===== src/rtl/uart_tx_fifo.sv =====
// Buffered 8N1 UART transmitter with byte FIFO and sticky overflow.
// Baud timing is derived from the core clock by a CLK_DIV divider.
module uart_tx_fifo #(
  parameter int CLK_DIV    = 217,
  parameter int DEPTH_LOG2 = 4
) (
  input  logic                  clk,
  input  logic                  rst,
  input  logic                  wr_en,
  input  logic [7:0]            wr_data,
  input  logic                  ovf_clr,
  output logic                  full,
  output logic                  empty,
  output logic [DEPTH_LOG2:0]   count,
  output logic                  overflow,
  output logic                  busy,
  output logic                  tx
);

  localparam int DEPTH = 1 << DEPTH_LOG2;
  localparam int CW    = (CLK_DIV > 1) ? $clog2(CLK_DIV) : 1;
  localparam int NW    = DEPTH_LOG2 + 1;
  localparam logic [DEPTH_LOG2:0] FULL_CNT = {1'b1, {DEPTH_LOG2{1'b0}}};

  typedef enum logic [1:0] {IDLE, START, DATA, STOP} state_e;

  state_e                state_q, state_d;
  logic [CW-1:0]         baud_q, baud_d;
  logic [2:0]            bit_q, bit_d;
  logic [7:0]            shift_q, shift_d;
  logic [DEPTH_LOG2-1:0] rd_q, wr_q;
  logic [DEPTH_LOG2:0]   cnt_q, cnt_d;
  logic                  ovf_q, ovf_d;
  logic                  tx_q, tx_d;
  logic [7:0]            mem_q [DEPTH];
  logic                  push, pop, tick;

  assign full     = (cnt_q == FULL_CNT);
  assign empty    = (cnt_q == '0);
  assign count    = cnt_q;
  assign overflow = ovf_q;
  assign busy     = (state_q != IDLE);
  assign tx       = tx_q;

  assign push = wr_en & ~full;
  assign tick = (baud_q == CW'(CLK_DIV - 1));

  always_comb begin
    state_d = state_q;
    baud_d  = baud_q;
    bit_d   = bit_q;
    shift_d = shift_q;
    pop     = 1'b0;
    if (state_q != IDLE) begin
      baud_d = tick ? '0 : baud_q + CW'(1);
    end
    unique case (state_q)
      IDLE: begin
        if (!empty) pop = 1'b1;
      end
      START: begin
        if (tick) begin
          state_d = DATA;
          bit_d   = '0;
        end
      end
      DATA: begin
        if (tick) begin
          shift_d = shift_q >> 1;
          bit_d   = bit_q + 3'd1;
          if (bit_q == 3'd7) state_d = STOP;
        end
      end
      STOP: begin
        if (tick) begin
          if (!empty) pop = 1'b1;
          else        state_d = IDLE;
        end
      end
      default: state_d = IDLE;
    endcase
    // a pop always launches a fresh frame, also straight out of STOP
    if (pop) begin
      state_d = START;
      baud_d  = '0;
      shift_d = mem_q[rd_q];
    end
  end

  always_comb begin
    cnt_d = cnt_q;
    if (push && !pop)      cnt_d = cnt_q + NW'(1);
    else if (pop && !push) cnt_d = cnt_q - NW'(1);
    ovf_d = ovf_q;
    if (wr_en && full) ovf_d = 1'b1;
    else if (ovf_clr)  ovf_d = 1'b0;
    tx_d = 1'b1;
    unique case (state_q)
      START:   tx_d = 1'b0;
      DATA:    tx_d = shift_q[0];
      default: tx_d = 1'b1;
    endcase
  end

  always_ff @(posedge clk or posedge rst) begin
    if (rst) begin
      state_q <= IDLE;
      baud_q  <= '0;
      bit_q   <= '0;
      shift_q <= '0;
      rd_q    <= '0;
      wr_q    <= '0;
      cnt_q   <= '0;
      ovf_q   <= 1'b0;
      tx_q    <= 1'b1;
    end else begin
      state_q <= state_d;
      baud_q  <= baud_d;
      bit_q   <= bit_d;
      shift_q <= shift_d;
      cnt_q   <= cnt_d;
      ovf_q   <= ovf_d;
      tx_q    <= tx_d;
      if (push) wr_q <= wr_q + DEPTH_LOG2'(1);
      if (pop)  rd_q <= rd_q + DEPTH_LOG2'(1);
    end
  end

  always_ff @(posedge clk) begin
    if (push) mem_q[wr_q] <= wr_data;
  end

endmodule


===== config.mk =====
export PLATFORM = ihp-sg13g2
export DESIGN_NAME = uart_tx_fifo
export DESIGN_NICKNAME = d
export VERILOG_FILES = /design/src/rtl/uart_tx_fifo.sv
export SDC_FILE = /design/constraint.sdc
export NUM_CORES = 1
export LEC_CHECK = 0
export ABC_AREA = 1
export CORE_MARGIN = 25
export CORE_UTILIZATION = 30
export CTS_CLUSTER_SIZE = 4
export DETAILED_ROUTE_END_ITERATION = 7
export DONT_BUFFER_PORTS = 1
export GPL_ROUTABILITY_DRIVEN = 0
export GPL_TIMING_DRIVEN = 0
export PLACE_DENSITY_LB_ADDON = 0.2
export RECOVER_POWER = 50
export SETUP_SLACK_MARGIN = 0.2
export SYNTH_ARGS = -nofsm -noshare
export SYNTH_HDL_FRONTEND = slang
export SYNTH_SLANG_ARGS = --single-unit

===== constraint.sdc =====
create_clock -name clk -period 1.52 [get_ports clk]
set_input_delay 0.152 -clock clk [delete_from_list [all_inputs] [get_ports clk]]
set_output_delay 0.152 -clock clk [all_outputs]
set_load 0.01 [all_outputs]

# ---- Yosys cells after proc, flatten, opt, wreduce, memory -nomap -nowiden
# Memories as Yosys holds them, arrays and structs flattened.
# Cells that the tools add are included.
dict set report op_classes {
  addsub 6
  eq_ne 13
  n_mux 26
  bitwise 2
  reduce_logical 18
}
# op n
set op_table {}
lappend op_table {{$mux W8} 6}
lappend op_table {{$ne A3 B3 Y1 const B} 5}
lappend op_table {{$reduce_bool A2 Y1} 7}
lappend op_table {{$mux W2} 6}
lappend op_table {{$mux W5} 2}
lappend op_table {{$add A4 B1 Y4 const B} 2}
lappend op_table {{$add A8 B1 Y8 const B} 1}
lappend op_table {{$eq A8 B8 Y1 const B} 1}
lappend op_table {{$mux W1} 6}
lappend op_table {{$mux W3} 2}
lappend op_table {{$pmux W2 S3} 1}
lappend op_table {{$pmux W3 S2} 1}
lappend op_table {{$reduce_and A6 Y1} 1}
lappend op_table {{$add A5 B1 Y5 const B} 1}
lappend op_table {{$eq A5 B5 Y1 const B} 1}
lappend op_table {{$logic_not A5 Y1} 1}
lappend op_table {{$sub A5 B1 Y5 const B} 1}
lappend op_table {{$eq A2 B2 Y1 const B} 2}
lappend op_table {{$ne A2 B2 Y1 const B} 2}
lappend op_table {{$pmux W1 S2} 2}
lappend op_table {{$reduce_bool A4 Y1} 1}
lappend op_table {{$add A3 B1 Y3 const B} 1}
lappend op_table {{$eq A3 B3 Y1 const B} 1}
lappend op_table {{$logic_and A1 B1 Y1} 3}
lappend op_table {{7 further kinds} 8}
dict set report totals {
  ff_bits 36
  ram_bits 128
  inputBits 12
  output_inout_bits 10
  word_cells 75
  mem_count 1
}
# memory words word_bits read_ports rd_clocked_by_memory_dff write_ports line_no
set memory_table {}
lappend memory_table {mem_q 16 8 1 0 1 35} ;# logic [7:0] mem_q [DEPTH];

# ---- Logic depth before layout (Yosys ltp)
# Gate-level depths: netlist of the first run.
dict set report logic_depth {
  depth_word 7
  depth_mapped 14
  depth_no_buf 13
}

# ---- Least setup slack after synthesis of the first run
# Ideal clock, no wire load.
dict set report synth_path {
  kind {reg-to-reg}
  start {reg cnt_q[2], in the netlist count[2]}
  end {mem mem_q[3][5]}
  arrival_ns 1.118
  required_time_ns 1.398
  slack_ns 0.280
  stages_incl_launch_ff 12
  path_buffers 2
  synth_period_minus_slack_ns 1.240
  path_cell_list {dfrbpq_1 -> nor2_2 -> nand2_2 -> nor2_2 -> nor2_2 -> inv_4 -> nor3_2 -> and2_1 -> buf_4 -> buf_8 -> nor2_1 -> a21oi_1}
}
dict set report synth_between {
  elab_chain_cells 5
}
# item line_no
set synth_rtl {}
lappend synth_rtl {{start: declaration} 32} ;# logic [DEPTH_LOG2:0] cnt_q, cnt_d;
lappend synth_rtl {{start signal: assignment} 121} ;# cnt_q <= cnt_d;
lappend synth_rtl {{$eq A5 B5 Y1} 38} ;# assign full = (cnt_q == FULL_CNT);
lappend synth_rtl {{via full} 12} ;# output logic full,
lappend synth_rtl {{$not A1 Y1} 45} ;# assign push = wr_en & ~full;
lappend synth_rtl {{$and A1 B1 Y1} 45}
lappend synth_rtl {{$mux W1} 130} ;# if (push) mem_q[wr_q] <= wr_data;
lappend synth_rtl {{$mux W1 (implied by the code)} 130}
lappend synth_rtl {{end: declaration} 35}
# The timed path passes the listed nets, and every way through them passes these cells.

# ---- Worst setup path after layout of the first run
dict set report layout_path {
  start {reg baud_q[0]}
  end {reg cnt_q[4], in the netlist count[4]}
}
dict set report layout_between {
  elab_chain_cells 6
}
# item line_no
set layout_rtl {}
lappend layout_rtl {{start: declaration} 28} ;# logic [CW-1:0] baud_q, baud_d;
lappend layout_rtl {{start signal: assignment} 118} ;# baud_q <= baud_d;
lappend layout_rtl {{$eq A8 B8 Y1 *} 46} ;# assign tick = (baud_q == CW'(CLK_DIV - 1));
lappend layout_rtl {{$mux W1 *} 75} ;# if (tick) begin
lappend layout_rtl {{$pmux W1 S2 *} 57} ;# unique case (state_q)
lappend layout_rtl {{$logic_not A1 Y1} 92} ;# if (push && !pop) cnt_d = cnt_q + NW'(1);
lappend layout_rtl {{$logic_and A1 B1 Y1} 92}
lappend layout_rtl {{$mux W5 / $reduce_bool A2 Y1 (equally long branches)} n/a}
# Every way passes the cells marked *; elsewhere a longest branch is shown, timed or not.
# A chain may end at the register's enable or synchronous reset.

==> results.yml, run 1 <==
setup_path:
  cp-start-kind: "flip-flop"
  critPathArrivalTime_ns: 1.67
  slowest_stage: "dfrbpq_1"
  crit_cells: 16
  endpoint_kind: "flip-flop"
  cp_cell_sequence: "inv_1 > nand2_1 > nor2_2 > nand2_2 > nand2_2 > nand2_2 > buf_8 > buf_16 > buf_8 > inv_8 > nand2_2 > nand2_2 > inv_2 > nor2_1 > nand2_1 > xnor2_1"
  rrSetupSlack_ns: 0.10
  crit_buf_inv: 6
  startpoint: "baud_q[0]"
  reg2reg_depth: 16
  crit_family: "simple AND/OR/NAND/NOR gates"
  crit_top_cell: "nand2_2"
  r2r_start: "baud_q[0]"
  critPathKind: "reg -> reg"
  slowest_delay_ns: 0.19
  critPathRequiredTime_ns: 1.77
  cp_max_fo: 4
synth:
  ys_seq_elements: 164
  synth-main-ff-cell: "dfrbpq_1"
  syn_inst: 890
  syn_area_per_cell_um2: 16.1
  synth_warnings: 1
  synth_cell_type_count: 29
  seq_area_frac_synth: 0.562
  syn_area_mm2: 0.0143
sta:
  clock_skew_ns: 0.00461
  hold_violations: 0
  period_share: 0.932
  slew_violations: 0
  fin_crit_ns: 1.42
  fmax_ghz: 0.706
  setup-tns-final_ns: 0
  rsz0062_at_grt: "true"
  drv_fanout: 1
  worst_pin_slew_ns: 0.385
  relSlewSlack: 0.846
  setup_viol: 0
die:
  chipHeight_um: 268
  ios: 22
  start_util: 0.305
  core-area_mm2: 0.0468
  die-area_mm2: 0.0720
  die_w_um: 268
  tap_cells: 0
  core.rowCount: 57
route:
  ant_nets: 0
  first_iter_violations: 374
  via_per_inst: 5.87
  drt_first_pass_iters: 4
  drc: 0
  wl_per_cell_um: 31.3
  routed_wl_mm: 37.9
  vias: 7111
power_and_ir_drop:
  irDropWorstVdd_uv: 29400
  p_sw_mw: 3.58
  p_int_mw: 12.8
  combPwrFrac: 0.180
  p_sw_frac: 0.219
  seqPwrFrac: 0.538
  power_density_mw_per_mm2: 819
  leakagePower_nw: 1840
  p_clk_frac: 0.282
run_status:
  status: "finished, violations left"
  violations: "fanout limit"
global_routing:
  grt_start_max_net_pins: 17
  grt_use_total: 0.0685
  grt_pass1_wl_mm: 54.3
  grt_overflow: 0
  grt_pass1_vias: 7138
  antenna_found_initial: 0
cts:
  clk_pin_slew_ns: 0.03
  cts_sinks: 164
  h-tree-depth: 5
  clk_path_buf_depth: 3
  numCtsBuffers: 49
  cts_tree: "done"
  clock-root-buffer: "buf_8"
  clock_latency_ns: 0.38
layout:
  fin_area_mm2: 0.0200
  layout.cells.non_filler: 1211
  fillers: 2828
  fin_util: 0.427
  final-seq-area_mm2: 0.00805
  drive_gt1_frac: 0.228
  num_antenna_cells: 0
  final_nets: 1221
  multiInputGateArea_mm2: 0.00563
  synthToLayoutAreaGrowth_pct: 39.9
run:
  maxCapViolCount: 0
placed_design:
  io_buffers: 0
  dp.cells: 1071
  post_dp_cell_area_mm2: 0.0156
  hpwl_mm: 26.5
min_path:
  worstHoldPathType: "in -> reg"
  worstHoldStart: "wr_data[0]"
  whs_path_depth: 2
-- power groups by stage --
stage	combinational, mW	sequential, mW	clock (mW)
finish	2.95	8.80	4.62
global route	3.26	8.93	4.86
CTS	2.84	8.79	4.65
detailed placement	2.29	8.81	0
global placement	2.22	8.80	0
floorplan	1.77	8.61	0
-- cell usage in the layout (no fill, tap or decap), types with 13 or more instances in the layout --
cell,synthesis,routed
o21ai_1,147,147
nand2_2,20,43
buf_2,3,33
dfrbpq_1,164,155
nand2b_1,61,61
a21oi_2,1,13
nand3_1,83,83
a22oi_1,15,15
tiehi,1,128
a21oi_1,43,31
nor2_2,4,14
buf_16,0,45
inv_1,55,51
buf_8,2,83
nand2_1,177,154
buf_4,16,13
nor2_1,33,23
buf_1,28,63
-- kinds of logic after synthesis --
logic type	after synthesis	synth area share
buffers and inverters	108	0.0589
other	1	0.000508
XOR/XNOR	9	0.00914
AND/OR/NAND/NOR	400	0.234
AO/OA/AOI/OAI	208	0.135
flip-flops	164	0.562
-- stage by stage --
step	power (mW)	hold slack [ns]	setup slack [ns]
global route	17.0	0.0186	-0.0144
CTS	16.3	0.00626	0.0811
floorplan	10.4	0.226	0.280
detailed placement	11.1	0.238	-0.377
finish	16.4	0.0288	0.104
global placement	11.0	0.235	-0.121
-- final cells by class --
type,count,area share
clock inverters,4,0.00109
plain buffers,49,0.0470
inverters,59,0.0190
multi-input cells,617,0.282
tie cells,128,0.0465
repair buffers,141,0.127
clock buffers,49,0.0753
flip-flops and latches,164,0.403
-- synthesized netlist by cell type, types with 3 or more instances --
cell type	number	share of area
xnor2_1	9	0.0091
a21oi_1	43	0.027
nor2_2	4	0.0030
a22oi_1	15	0.011
nand2_2	20	0.015
nor2b_1	3	0.0019
inv_2	3	0.0015
inv_1	55	0.021
nor4_1	3	0.0023
dfrbpq_1	164	0.56
o21ai_1	147	0.093
nor3_2	5	0.0057
buf_2	3	0.0019
nor3_1	6	0.0038
nand2b_1	61	0.039
nand2_1	177	0.090
buf_1	28	0.014
buf_4	16	0.016
nand3_1	83	0.053
nor2_1	33	0.017
-- sequential cells by signal, indices dropped and copies added (netlist names) --
| register | count |
|---|---|
| state_q | 2 |
| tx | 1 |
| rd_q | 4 |
| overflow | 1 |
| shift_q | 8 |
| count | 5 |
| mem_q | 128 |
| baud_q | 8 |
| wr_q | 4 |
| bit_q | 3 |
-- worst paths after layout --
kind | endpoint
worst max register to register | count[4]
max in group asynchronous | count[2]
worst min-delay path | mem_q[5][0]
worst max-delay path | count[4]
worst min register to register | bit_q[2]
min in group asynchronous | rd_q[3]
-- metal layers --
metal   global-route usage  routed length [µm]  up-vias
Metal5                   0                  15        -
Metal4             0.00149                1440        2
Metal3               0.115               17300      210
Metal2               0.162               19200     3290
Metal1                   -                   -     3609
-- timing repair --
| item | in CTS | in global routing |
|---|---|---|
| hold buffers | 2 | 0 |
| gates resized for setup | 247 | 73 |
| endpoints found under the hold margin | 1 | 0 |
| endpoints found under the setup margin | 152 | 152 |
| setup buffers | 67 | 18 |
| pin swaps | 35 | 31 |
(Power assumes the default switching activity.)
==> run 2, diff against run 1 <==
==> constraint.sdc (replaced) <==
create_clock -name clk -period 1.74 [get_ports clk]
set_input_delay 0.174 -clock clk [delete_from_list [all_inputs] [get_ports clk]]
set_output_delay 0.174 -clock clk [all_outputs]
set_load 0.01 [all_outputs]
==> results.yml, run 2 (synthesis gave the netlist of run 1 again) <==
setup_path:
  r2r_end: "count[4]"
  cp-start-kind: "flip-flop"
  reg2reg_depth: 15
  critPathRequiredTime_ns: 1.99
  critPathKind: "reg -> reg"
  r2r_start: "baud_q[2]"
  endpoint_kind: "flip-flop"
  critPathArrivalTime_ns: 1.76
  cp_max_fo: 8
  rrSetupSlack_ns: 0.24
sta:
  setup-tns-final_ns: 0
  hold_violations: 0
  setup_slack_ns: 0.237
  slew_violations: 0
  relSlewSlack: 0.849
  hold_ws_ns: 0.0442
  fmax_ghz: 0.665
  drv_fanout: 1
  clock_skew_ns: 0.00618
  period_share: 0.864
  setup_viol: 0
  rsz0062_at_grt: "true"
  fin_crit_ns: 1.50
  worst_pin_slew_ns: 0.378
layout:
  final_nets: 1172
  drive_gt1_frac: 0.134
  fin_util: 0.378
  most-common-layout-cells: "175 x nand2_1, 164 x dfrbpq_1, 147 x o21ai_1"
  synthToLayoutAreaGrowth_pct: 24.1
  fillers: 3018
  layout.cells.non_filler: 1162
  num_antenna_cells: 0
  top_regs: "mem_q (128), baud_q (8), shift_q (8)"
  largest_register: "mem_q"
  largest_reg_flops: 128
  final_common_cell: "nand2_1"
  fin_area_mm2: 0.0177
global_routing:
  grt_pass1_vias: 6857
  grt_pass1_wl_mm: 52.2
  grt_use_total: 0.0663
  grt_start_max_net_pins: 17
  antenna_found_initial: 0
  grt_overflow: 0
power_and_ir_drop:
  irDropWorstVdd_uv: 37200
  total_power_mw: 13.8
  power_density_mw_per_mm2: 780
  leakagePower_nw: 1910
run:
  maxCapViolCount: 0
route:
  routed_wl_mm: 36.4
  first_iter_violations: 395
  drc: 0
  drt_first_pass_iters: 4
  ant_nets: 0
  wl_per_cell_um: 31.3
  vias: 6825
  via_per_inst: 5.87
run_status:
  violations: "fanout limit"
  status: "finished, violations left"
die:
  die_w_um: 268
  core-area_mm2: 0.0468
  tap_cells: 0
  core.rowCount: 57
  die-area_mm2: 0.0720
  chipHeight_um: 268
  start_util: 0.305
  ios: 22
cts:
  clk_path_buf_depth: 3
  clk_pin_slew_ns: 0.03
  clock_latency_ns: 0.38
  cts_sinks: 164
  numCtsBuffers: 49
  cts_tree: "done"
  clock-root-buffer: "buf_8"
  h-tree-depth: 5
placed_design:
  hpwl_mm: 26.5
  post_dp_cell_area_mm2: 0.0156
  dp_slack_ns: -0.157
  io_buffers: 0
  dp.cells: 1071
min_path:
  whs_path_depth: 2
  worstHoldPathType: "in -> reg"
  hold-path-endpoint: "mem_q[5][7]"
  worstHoldStart: "wr_data[7]"
## run 2: changes by cell type in the layout (fill, tap and decap cells not counted), moves of 10 or more
cell	previous run	this run
a21oi_1	31	43
a21oi_2	13	1
buf_16	45	16
buf_4	13	33
buf_8	83	43
nand2_1	154	175
nand2_2	43	22
nor2_1	23	33
nor2_2	14	4
## run 2: area by class of cell
class | count | area, µm² | area share
tie | 128 | 929 | 0.0524
buffer | 49 | 561 | 0.0316
clock inverter | 4 | 21.8 | 0.00123
inverter | 59 | 336 | 0.0189
sequential | 164 | 8030 | 0.453
timing repair buffer | 92 | 929 | 0.0524
clock buffer | 49 | 1500 | 0.0849
multi-input combinational | 617 | 5410 | 0.305
## run 2: worst max path at each step
stage	end	slack, ns	startpoint
finish	count[4]	0.24	baud_q[2]
global placement	shift_q[4]	0.1	rd_q[2]
floorplan	mem_q[3][5]	0.50	count[2]
CTS	shift_q[2]	0.19	state_q[1]
detailed placement	shift_q[2]	-0.16	rd_q[0]
global route	count[4]	0.1	state_q[1]
## run 2: critical path, stage by stage (launching register included)
cell and delay (ns):
dfrbpq_1 0.19, inv_1 0.06, nand2_1 0.05, nor2_1 0.08, nand2_1 0.14, nand2_2 0.08, nand2_2 0.07, buf_8 0.08
buf_4 0.09, inv_1 0.10, nand2_2 0.09, nand2_2 0.06, inv_2 0.05, nor2_1 0.06, nand2_1 0.06, xnor2_1 0.09
## run 2: layer usage
layer	vias up	wire, µm	global-route usage
Metal1	3523	-	-
Metal2	3156	18400	0.156
Metal3	144	16700	0.112
Metal4	2	1170	0.00119
Metal5	-	82	0.000571
## run 2: timing repair
action | 4_1_cts | 5_1_grt
endpoints found under the setup margin | 130 | 110
pin swaps | 9 | 21
cloned | 0 | 0
hold buffers | 2 | 0
endpoints found under the hold margin | 1 | 0
setup buffers | 18 | 18
gates resized for setup | 42 | 53
## run 2: where the power goes
part	switching (mW)	total, mW	internal (mW)
registers	0.534	7.65	7.12
clock network	1.29	4.03	2.73
logic	1.18	2.15	0.973
==> run 3, diff against run 2 <==
--- a/config.mk
+++ b/config.mk
@@ -13,7 +13,6 @@
 export DONT_BUFFER_PORTS = 1
 export GPL_ROUTABILITY_DRIVEN = 0
 export GPL_TIMING_DRIVEN = 0
-export PLACE_DENSITY_LB_ADDON = 0.2
 export RECOVER_POWER = 50
 export SETUP_SLACK_MARGIN = 0.2
 export SYNTH_ARGS = -nofsm -noshare
==> results.yml, run 3 (synthesis gave the netlist of run 1 again) <==
run_status:
  status: "finished, violations left"
  violations: "fanout limit"
power_and_ir_drop:
  p_sw_mw: 3.00
  p_clk_frac: 0.289
  seqPwrFrac: 0.555
  p_sw_frac: 0.217
  total_power_mw: 13.8
  power_density_mw_per_mm2: 783
  combPwrFrac: 0.156
  irDropWorstVdd_uv: 14600
  leakagePower_nw: 1920
  p_int_mw: 10.8
die:
  die-area_mm2: 0.0720
  core.rowCount: 57
  ios: 22
  tap_cells: 0
  die_w_um: 268
  core-area_mm2: 0.0468
  chipHeight_um: 268
  start_util: 0.305
layout:
  final_common_cell: "nand2_1"
  num_antenna_cells: 0
  synthToLayoutAreaGrowth_pct: 23.4
  largest_register: "mem_q"
  drive_gt1_frac: 0.126
  layout.cells.non_filler: 1158
  most-common-layout-cells: "174 x nand2_1, 164 x dfrbpq_1, 147 x o21ai_1"
  multiInputGateArea_mm2: 0.00541
  largest_reg_flops: 128
  final-seq-area_mm2: 0.00803
  final_nets: 1168
  fin_util: 0.376
  fillers: 2995
  top_regs: "mem_q (128), baud_q (8), shift_q (8)"
min_path:
  whs_path_depth: 2
  worstHoldPathType: "in -> reg"
global_routing:
  grt_pass1_wl_mm: 49.7
  grt_pass1_vias: 6829
  grt_use_metal4: 0.00232
  grt_start_max_net_pins: 17
  metal2_usage: 0.145
  grt_overflow: 0
  antenna_found_initial: 0
  busiest_layer: "Metal2"
  grt_use_metal3: 0.100
  grt_use_total: 0.0609
sta:
  setup-tns-final_ns: 0
  hold_violations: 0
  rsz0062_at_grt: "true"
  period_share: 0.871
  clock_skew_ns: 0.00544
  fmax_ghz: 0.660
  worst_pin_slew_ns: 0.483
  relSlewSlack: 0.807
  slew_violations: 0
  hold_ws_ns: 0.0514
  drv_fanout: 1
  fin_crit_ns: 1.52
  setup_viol: 0
route:
  via_per_inst: 5.98
  ant_nets: 0
  routed_wl_mm: 33.5
  vias: 6925
  wl_per_cell_um: 29.0
  first_iter_violations: 452
  drc: 0
  drt_first_pass_iters: 4
cts:
  numCtsBuffers: 49
  clk_path_buf_depth: 3
  clock_latency_ns: 0.37
  clk_pin_slew_ns: 0.03
  clock-root-buffer: "buf_8"
  cts_tree: "done"
  cts_sinks: 164
  h-tree-depth: 5
setup_path:
  slowest_stage: "dfrbpq_1"
  cp-start-kind: "flip-flop"
  slowest_delay_ns: 0.18
  critPathRequiredTime_ns: 1.97
  endpoint_kind: "flip-flop"
  cp_max_fo: 8
  critPathKind: "reg -> reg"
  critPathArrivalTime_ns: 1.74
  crit_top_cell: "nand3_1"
  reg2reg_depth: 10
  cp_cell_sequence: "inv_1 > nor2_2 > buf_4 > buf_4 > a22oi_1 > nand3_1 > nand3_1 > nand3_1 > nand2_1 > o21ai_1"
placed_design:
  dp.cells: 1071
  hpwl_mm: 24.8
  io_buffers: 0
run:
  maxCapViolCount: 0
==> run 3: changes by cell type in the layout (fill, tap and decap cells not counted), sizes merged <==
cell,previous run,this run
buf,188,184
==> run 3: final cells by class <==
cell class	count	area share
clock buffer	49	0.0853
inverter	59	0.0189
buffer	49	0.0316
multi-input combinational	617	0.307
tie	128	0.0527
clock inverter	4	0.00123
timing repair buffer	88	0.0475
sequential	164	0.456
==> run 3: per-stage QoR <==
| step | setup slack [ns] | area (µm²) |
|---|---|---|
| detailed placement | -0.145 | 15600 |
| finish | 0.224 | 17600 |
| global placement | 0.166 | 15200 |
| CTS | 0.203 | 17400 |
| floorplan | 0.500 | 15200 |
| global route | 0.0989 | 17600 |
==> run 3: worst max-delay path: cells and delay by family (launching register included) <==
kind / cells / cell delay, ns
simple gates: 5 / 0.59
flops: 1 / 0.18
buf+inv: 3 / 0.45
compound gates: 2 / 0.14
==> run 3: power by group through the flow <==
stage / clock (mW) / sequential (mW) / combinational, mW
6_report: 3.99 / 7.67 / 2.15
5_1_grt: 4.17 / 7.77 / 2.40
4_1_cts: 4.01 / 7.68 / 2.07
3_5_place_dp: 0 / 7.71 / 2.00
3_3_place_gp: 0 / 7.67 / 1.90
2_1_floorplan: 0 / 7.52 / 1.55
==> run 3: routing by layer <==
layer,part of all wire,wire [µm]
Metal3,0.45,15000
Metal2,0.50,16700
Metal5,0.0038,127
Metal4,0.051,1720
==> run 3: worst paths after layout <==
kind | start | to | slack (ns)
max in group asynchronous | rst | baud_q[0] | 1.00
min in group asynchronous | rst | wr_q[3] | 0.26
worst max-delay path | rd_q[1] | shift_q[2] | 0.22
worst min-delay path | wr_data[5] | mem_q[9][5] | 0.05
worst min register to register | mem_q[8][1] | mem_q[8][1] | 0.29
worst max register to register | rd_q[1] | shift_q[2] | 0.22
==> run 3: repair_timing <==
item,CTS,global route
hold buffers,2,0
endpoints found under the setup margin,118,85
pin swaps,7,14
gates resized for setup,34,39
endpoints found under the hold margin,1,0
setup buffers,13,19
cloned,0,0
